File: src/rtl/rvfi_order_buffer.sv
// rvfi_order_buffer: reorders out-of-order RVFI retirements into a strictly
// increasing stream, one per cycle, flagging out-of-window and duplicate arrivals.
module rvfi_order_buffer #(
   parameter int XLEN  = 32,
   parameter int DEPTH = 8,
   localparam int AW   = $clog2(DEPTH)
) (
   input  logic            clock,
   input  logic            resetn,
   input  logic            in_valid,
   input  logic [63:0]     in_order,
   input  logic [4:0]      in_rs1_addr,
   input  logic [4:0]      in_rs2_addr,
   input  logic [4:0]      in_rd_addr,
   input  logic [XLEN-1:0] in_rs1_rdata,
   input  logic [XLEN-1:0] in_rs2_rdata,
   input  logic [XLEN-1:0] in_rd_wdata,
   output logic            out_valid,
   output logic [63:0]     out_order,
   output logic [4:0]      out_rs1_addr,
   output logic [4:0]      out_rs2_addr,
   output logic [4:0]      out_rd_addr,
   output logic [XLEN-1:0] out_rs1_rdata,
   output logic [XLEN-1:0] out_rs2_rdata,
   output logic [XLEN-1:0] out_rd_wdata,
   output logic            err_window,
   output logic            err_dup,
   output logic [AW:0]     pending
);
   localparam int RW = 15 + 3 * XLEN;

   logic [RW-1:0]    mem_q [DEPTH];
   logic [DEPTH-1:0] full_q, full_d;
   logic [63:0]      head_q, head_d;
   logic [AW:0]      pending_q, pending_d;
   logic [RW-1:0]    out_rec_q, out_rec_d;
   logic [63:0]      out_order_q, out_order_d;
   logic             out_valid_q, out_valid_d;
   logic             err_window_q, err_window_d;
   logic             err_dup_q, err_dup_d;
   logic [RW-1:0]    in_rec;
   logic [AW-1:0]    wslot, hslot;
   logic             in_win, drain, accept;

   assign in_rec = {in_rs1_addr, in_rs2_addr, in_rd_addr, in_rs1_rdata, in_rs2_rdata, in_rd_wdata};
   assign wslot  = in_order[AW-1:0];
   assign hslot  = head_q[AW-1:0];
   // Distance form of head <= order <= head+DEPTH-1 never overflows near 2^64
   assign in_win = (in_order >= head_q) && ((in_order - head_q) < 64'(DEPTH));
   assign drain  = full_q[hslot];
   assign accept = in_valid && in_win && !full_q[wslot];

   always_comb begin
      full_d = full_q;
      if (drain) full_d[hslot] = 1'b0;
      if (accept) full_d[wslot] = 1'b1;
      head_d       = head_q + {63'd0, drain};
      pending_d    = pending_q + {{AW{1'b0}}, accept} - {{AW{1'b0}}, drain};
      out_valid_d  = drain;
      out_rec_d    = drain ? mem_q[hslot] : out_rec_q;
      out_order_d  = drain ? head_q : out_order_q;
      err_window_d = err_window_q | (in_valid & ~in_win);
      err_dup_d    = err_dup_q | (in_valid & in_win & full_q[wslot]);
   end

   always_ff @(posedge clock) begin
      if (!resetn) begin
         full_q       <= '0;
         head_q       <= '0;
         pending_q    <= '0;
         out_valid_q  <= 1'b0;
         out_rec_q    <= '0;
         out_order_q  <= '0;
         err_window_q <= 1'b0;
         err_dup_q    <= 1'b0;
      end else begin
         full_q       <= full_d;
         head_q       <= head_d;
         pending_q    <= pending_d;
         out_valid_q  <= out_valid_d;
         out_rec_q    <= out_rec_d;
         out_order_q  <= out_order_d;
         err_window_q <= err_window_d;
         err_dup_q    <= err_dup_d;
      end
   end

   // Record storage needs no reset: full flags alone decide what is live
   always_ff @(posedge clock) begin
      if (resetn && accept) mem_q[wslot] <= in_rec;
   end

   assign {out_rs1_addr, out_rs2_addr, out_rd_addr, out_rs1_rdata, out_rs2_rdata, out_rd_wdata} = out_rec_q;
   assign out_valid  = out_valid_q;
   assign out_order  = out_order_q;
   assign err_window = err_window_q;
   assign err_dup    = err_dup_q;
   assign pending    = pending_q;
endmodule
File: config.mk
export PLATFORM = asap7
export DESIGN_NAME = rvfi_order_buffer
export DESIGN_NICKNAME = d
export VERILOG_FILES = /design/src/rtl/rvfi_order_buffer.sv
export SDC_FILE = /design/constraint.sdc
export NUM_CORES = 1
export LEC_CHECK = 0
export BUFFER_PORTS_ARGS = -buffer_cell BUFx2_ASAP7_75t_R
export CAP_MARGIN = 20
export CORE_AREA = 0.5 0.5 52.2 52.4
export CORNER = BC
export DETAILED_ROUTE_END_ITERATION = 6
export DIE_AREA = 0 0 52.7 52.9
export GPL_ROUTABILITY_DRIVEN = 0
export PLACE_DENSITY_LB_ADDON = 0.08
export REMOVE_ABC_BUFFERS = 1
export SYNTH_ARGS = -nofsm -noshare
export SYNTH_HDL_FRONTEND = slang
export SYNTH_SLANG_ARGS = --single-unit
File: constraint.sdc
# times in ps, capacitances in fF
create_clock -name clock -period 505 [get_ports clock]
set_input_delay 0 -clock clock [delete_from_list [all_inputs] [get_ports clock]]
set_output_delay 0 -clock clock [all_outputs]
set_load 1 [all_outputs]
==> impl_metrics.toml <==
[outcome]
run_status = "complete, but fails checks"
failed_checks = "slew limit, setup timing"

[worst_setup_path]
critPathMaxFanout = 14
timing.rr.start = "head_q[34]"
crit_path_start_kind = "register"
critical_path_class = "reg2reg"
cp_data_required_time_ps = 569
end_kind = "register"
worst_setup_path_startpoint = "head_q[34]"
setup.reg_to_reg.worst_slack_ps = -12
rr_worst_depth = 18
cp_data_arrival_time_ps = 581
r2r-end = "mem_q[6][37]"

[sta]
max-slew-margin-rel_pct = -34.4
max_clock_freq_mhz = 1930
holdWs_ps = 17.8
timing_worst_slew_pin_value_ps = 430
final_period_minus_worst_setup_slack_ps = 517
totalNegativeSetupSlack_ps = -943
finalSetupViolCount = 308
period_share_pct = 102
final.setup.worst_slack_ps = -12.2
clock-skew-final_ps = 10.7
grt_setup_unrepaired = "yes"
timing_hold_violations_final = 0
finalMaxSlewViolations = 139

[power_and_ir_drop]
power_leakage_uw = 0.751
swShare_pct = 21.4
power_frac_comb_pct = 5.7
clock_power_share_pct = 47.7
power.sequential.fraction_pct = 46.5
peakVddDrop_mv = 3.98
power-per-cell-area_nw_per_um2 = 7650
internal_dissipation_uw = 5730
power.switching_uw = 1560

[clock_network]
root_buffer = "BUFx16f_ASAP7_75t_R"
cts_buffers = 68
clk_pin_slew_ps = 15
clock_tree.buffer_depth = 3
clock-sinks = 1142
clkLatencyLatePin_ps = 81
htreeDepth = 3
tritoncts = "done"

[grt]
first_global_vias = 52900
globalRouteOverflowTotal = 0
grt_start_max_net_pins = 100
global_route_wire_length_before_repair_um = 33300
grt_use_total_pct = 9.70

[floorplan]
die_ar_um2 = 2790
floorplan.io_pins = 360
core_region_area_um2 = 2680
die_w_um = 52.7
effective_utilization_at_floorplan_pct = 29.8
rows = 192
floorplan.die.height_um = 52.9

[routing]
drt_first_pass_iters = 5
dr_total_vias = 59400
wl_per_cell_um = 3.09
routed_wirelength_um = 23800
avgViaCountPerCell = 7.73
m2_length_um = 10800
route.m3.wl_um = 11300
m4RoutedLength_um = 1230
final_antenna_net_count = 0
detailedRoute.firstIterationViolations = 1065
post-route-drc-count = 0

[synth]
postSynthRegisterBits = 1142
synth.yosys.warnings = 1
synth-seq-area-share_pct = 41.7
synth_cell_type_count = 46
syn-instance-count = 5884
async_flop_share_pct = 0
postSynth.topFlopCell = "DFFHQNx1_ASAP7_75t_R"
synth_area_um2 = 798
avgSynthCellArea_um2 = 0.136

[hold_path]
whs_path_depth = 8
hold_start = "in_rs1_rdata[12]"
min_path_type = "in2reg"
min_delay_worst_endpoint = "mem_q[6][76]"

[cells_and_area]
antennaDiodeCount = 0
share_of_final_layout_standard_cells_stronger_than_drive_strength_1_pct = 53.2
layout.cells.most_common_list = "1143 x BUFx2_ASAP7_75t_R, 1138 x DFFHQNx1_ASAP7_75t_R, 1070 x NAND2x1_ASAP7_75t_R"
filler_cell_count = 12900
most_common_cell_after_layout_fill_and_taps_aside = "BUFx2_ASAP7_75t_R"
fin_nets = 7245
post-route-util_pct = 35.6
area_growth_pct = 19.4

[flow_run]
max-cap-violations = 0

[placed_design]
io_buffer_count = 359
hpwlAfterDp_um = 15400
[synth_stat cells (41+ instances only)]
cell,instances,area (um2)
DFFHQNx1_ASAP7_75t_R,1142,333
NAND2x1_ASAP7_75t_R,1088,95.2
OA21x2_ASAP7_75t_R,963,98.3
AO21x1_ASAP7_75t_R,340,29.7
BUFx2_ASAP7_75t_R,340,24.8
OA211x2_ASAP7_75t_R,335,39.1
AND2x2_ASAP7_75t_R,331,29.0
INVx1_ASAP7_75t_R,253,11.1
OR3x1_ASAP7_75t_R,130,11.4
OA22x2_ASAP7_75t_R,125,18.2
BUFx3_ASAP7_75t_R,100,8.75
AND3x1_ASAP7_75t_R,92,8.05
OA222x2_ASAP7_75t_R,85,14.9
XOR2x2_ASAP7_75t_R,78,12.5
OR2x2_ASAP7_75t_R,55,4.81
OAI22x1_ASAP7_75t_R,45,6.56
OR4x1_ASAP7_75t_R,41,4.18
[state kept, by name, indices dropped and copies added (netlist names)]
signal      flops
err_window      1
out_rec_q     111
out_order      64
full_q          8
err_dup         1
out_valid       1
mem_q         888
head_q         64
pending         4
[metal layers]
metal  GRT usage [%]  vias up  share of wire [%]
M2              24.4    34200                 45
M5              1.51        0                2.1
M1                 -    22700                  -
M4              1.65      333                5.2
M6                 0        0                  0
M7                 0        -                  0
M3              19.6     2150                 47
[layout make-up]
type                    instances  area (um2)  area share [%]
multi-input cells            4007         414            43.4
flip-flops and latches       1142         333            34.9
repair buffers               1594         140            14.7
clock buffers                 102        35.4            3.71
well taps                     578        16.9            1.77
inverters                     253        11.2            1.17
clock inverters                17        3.05           0.320
[power groups by stage]
| stage | sequential, uW | clock (uW) | combinational, uW |
|---|---|---|---|
| global route | 3390 | 3640 | 437 |
| finish | 3390 | 3480 | 418 |
| detailed placement | 3520 | 0 | 284 |
| floorplan | 3520 | 0 | 149 |
| CTS | 3400 | 3540 | 419 |
| global placement | 3520 | 0 | 286 |
[worst max-delay path: stages (launching register included)]
cell and delay [ps]:
DFFHQNx1_ASAP7_75t_R 49, XOR2x2_ASAP7_75t_R 30, AND2x2_ASAP7_75t_R 20, AO21x1_ASAP7_75t_R 20, AO21x1_ASAP7_75t_R 24, AO21x1_ASAP7_75t_R 24
AO222x2_ASAP7_75t_R 32, OR3x1_ASAP7_75t_R 20, OR5x1_ASAP7_75t_R 28, OR4x1_ASAP7_75t_R 25, OR4x1_ASAP7_75t_R 27, OR5x1_ASAP7_75t_R 37
BUFx6f_ASAP7_75t_R 19, OR5x2_ASAP7_75t_R 46, BUFx12f_ASAP7_75t_R 18, BUFx12f_ASAP7_75t_R 18, BUFx12f_ASAP7_75t_R 18, NAND2x1_ASAP7_75t_R 8
OA21x2_ASAP7_75t_R 16
[timing repair]
| item | CTS | global route |
|---|---|---|
| cloned | 3 | 33 |
| endpoints found under the hold margin | 918 | 0 |
| hold buffers | 776 | 0 |
| pin swaps | 5 | 13 |
| endpoints found under the setup margin | 77 | 879 |
| setup buffers | 6 | 26 |
| gates resized for setup | 57 | 115 |
[cells by family (layout without fill, tap and decap cells)]
group	after synthesis	count (layout)	share of synthesized area (%)
AOI/OAI and AO/OA	2040	2040	28.6
and+or+nand+nor	1836	1836	20.5
DFF	1142	1142	41.7
buffers and inverters	735	1966	6.61
xor gates and xnor gates	119	119	2.40
adders and majority gates	12	12	0.206
[metrics by stage]
stage               std cells  total power (uW)  cell area (um2)  worst slack, ps
floorplan                5402              3670              757            -1528
global placement         6729              3800              841            -7.71
detailed placement       6729              3800              841            -5.75
CTS                      7633              7360              940            -6.42
global route             7693              7460              953            -23.4
finish                   7693              7300              953            -12.2
[how the worst max path moves through the flow]
stage	slack (ps)	endpoint
after CTS	-6	mem_q[6][48]
after floorplan	-1528	out_rec_q[102]
after detailed placement	-6	mem_q[6][74]
after global routing	-23	mem_q[4][97]
final	-12	mem_q[6][37]
after global placement	-8	mem_q[6][79]
No activity file was read; power rests on OpenSTA's default activity.
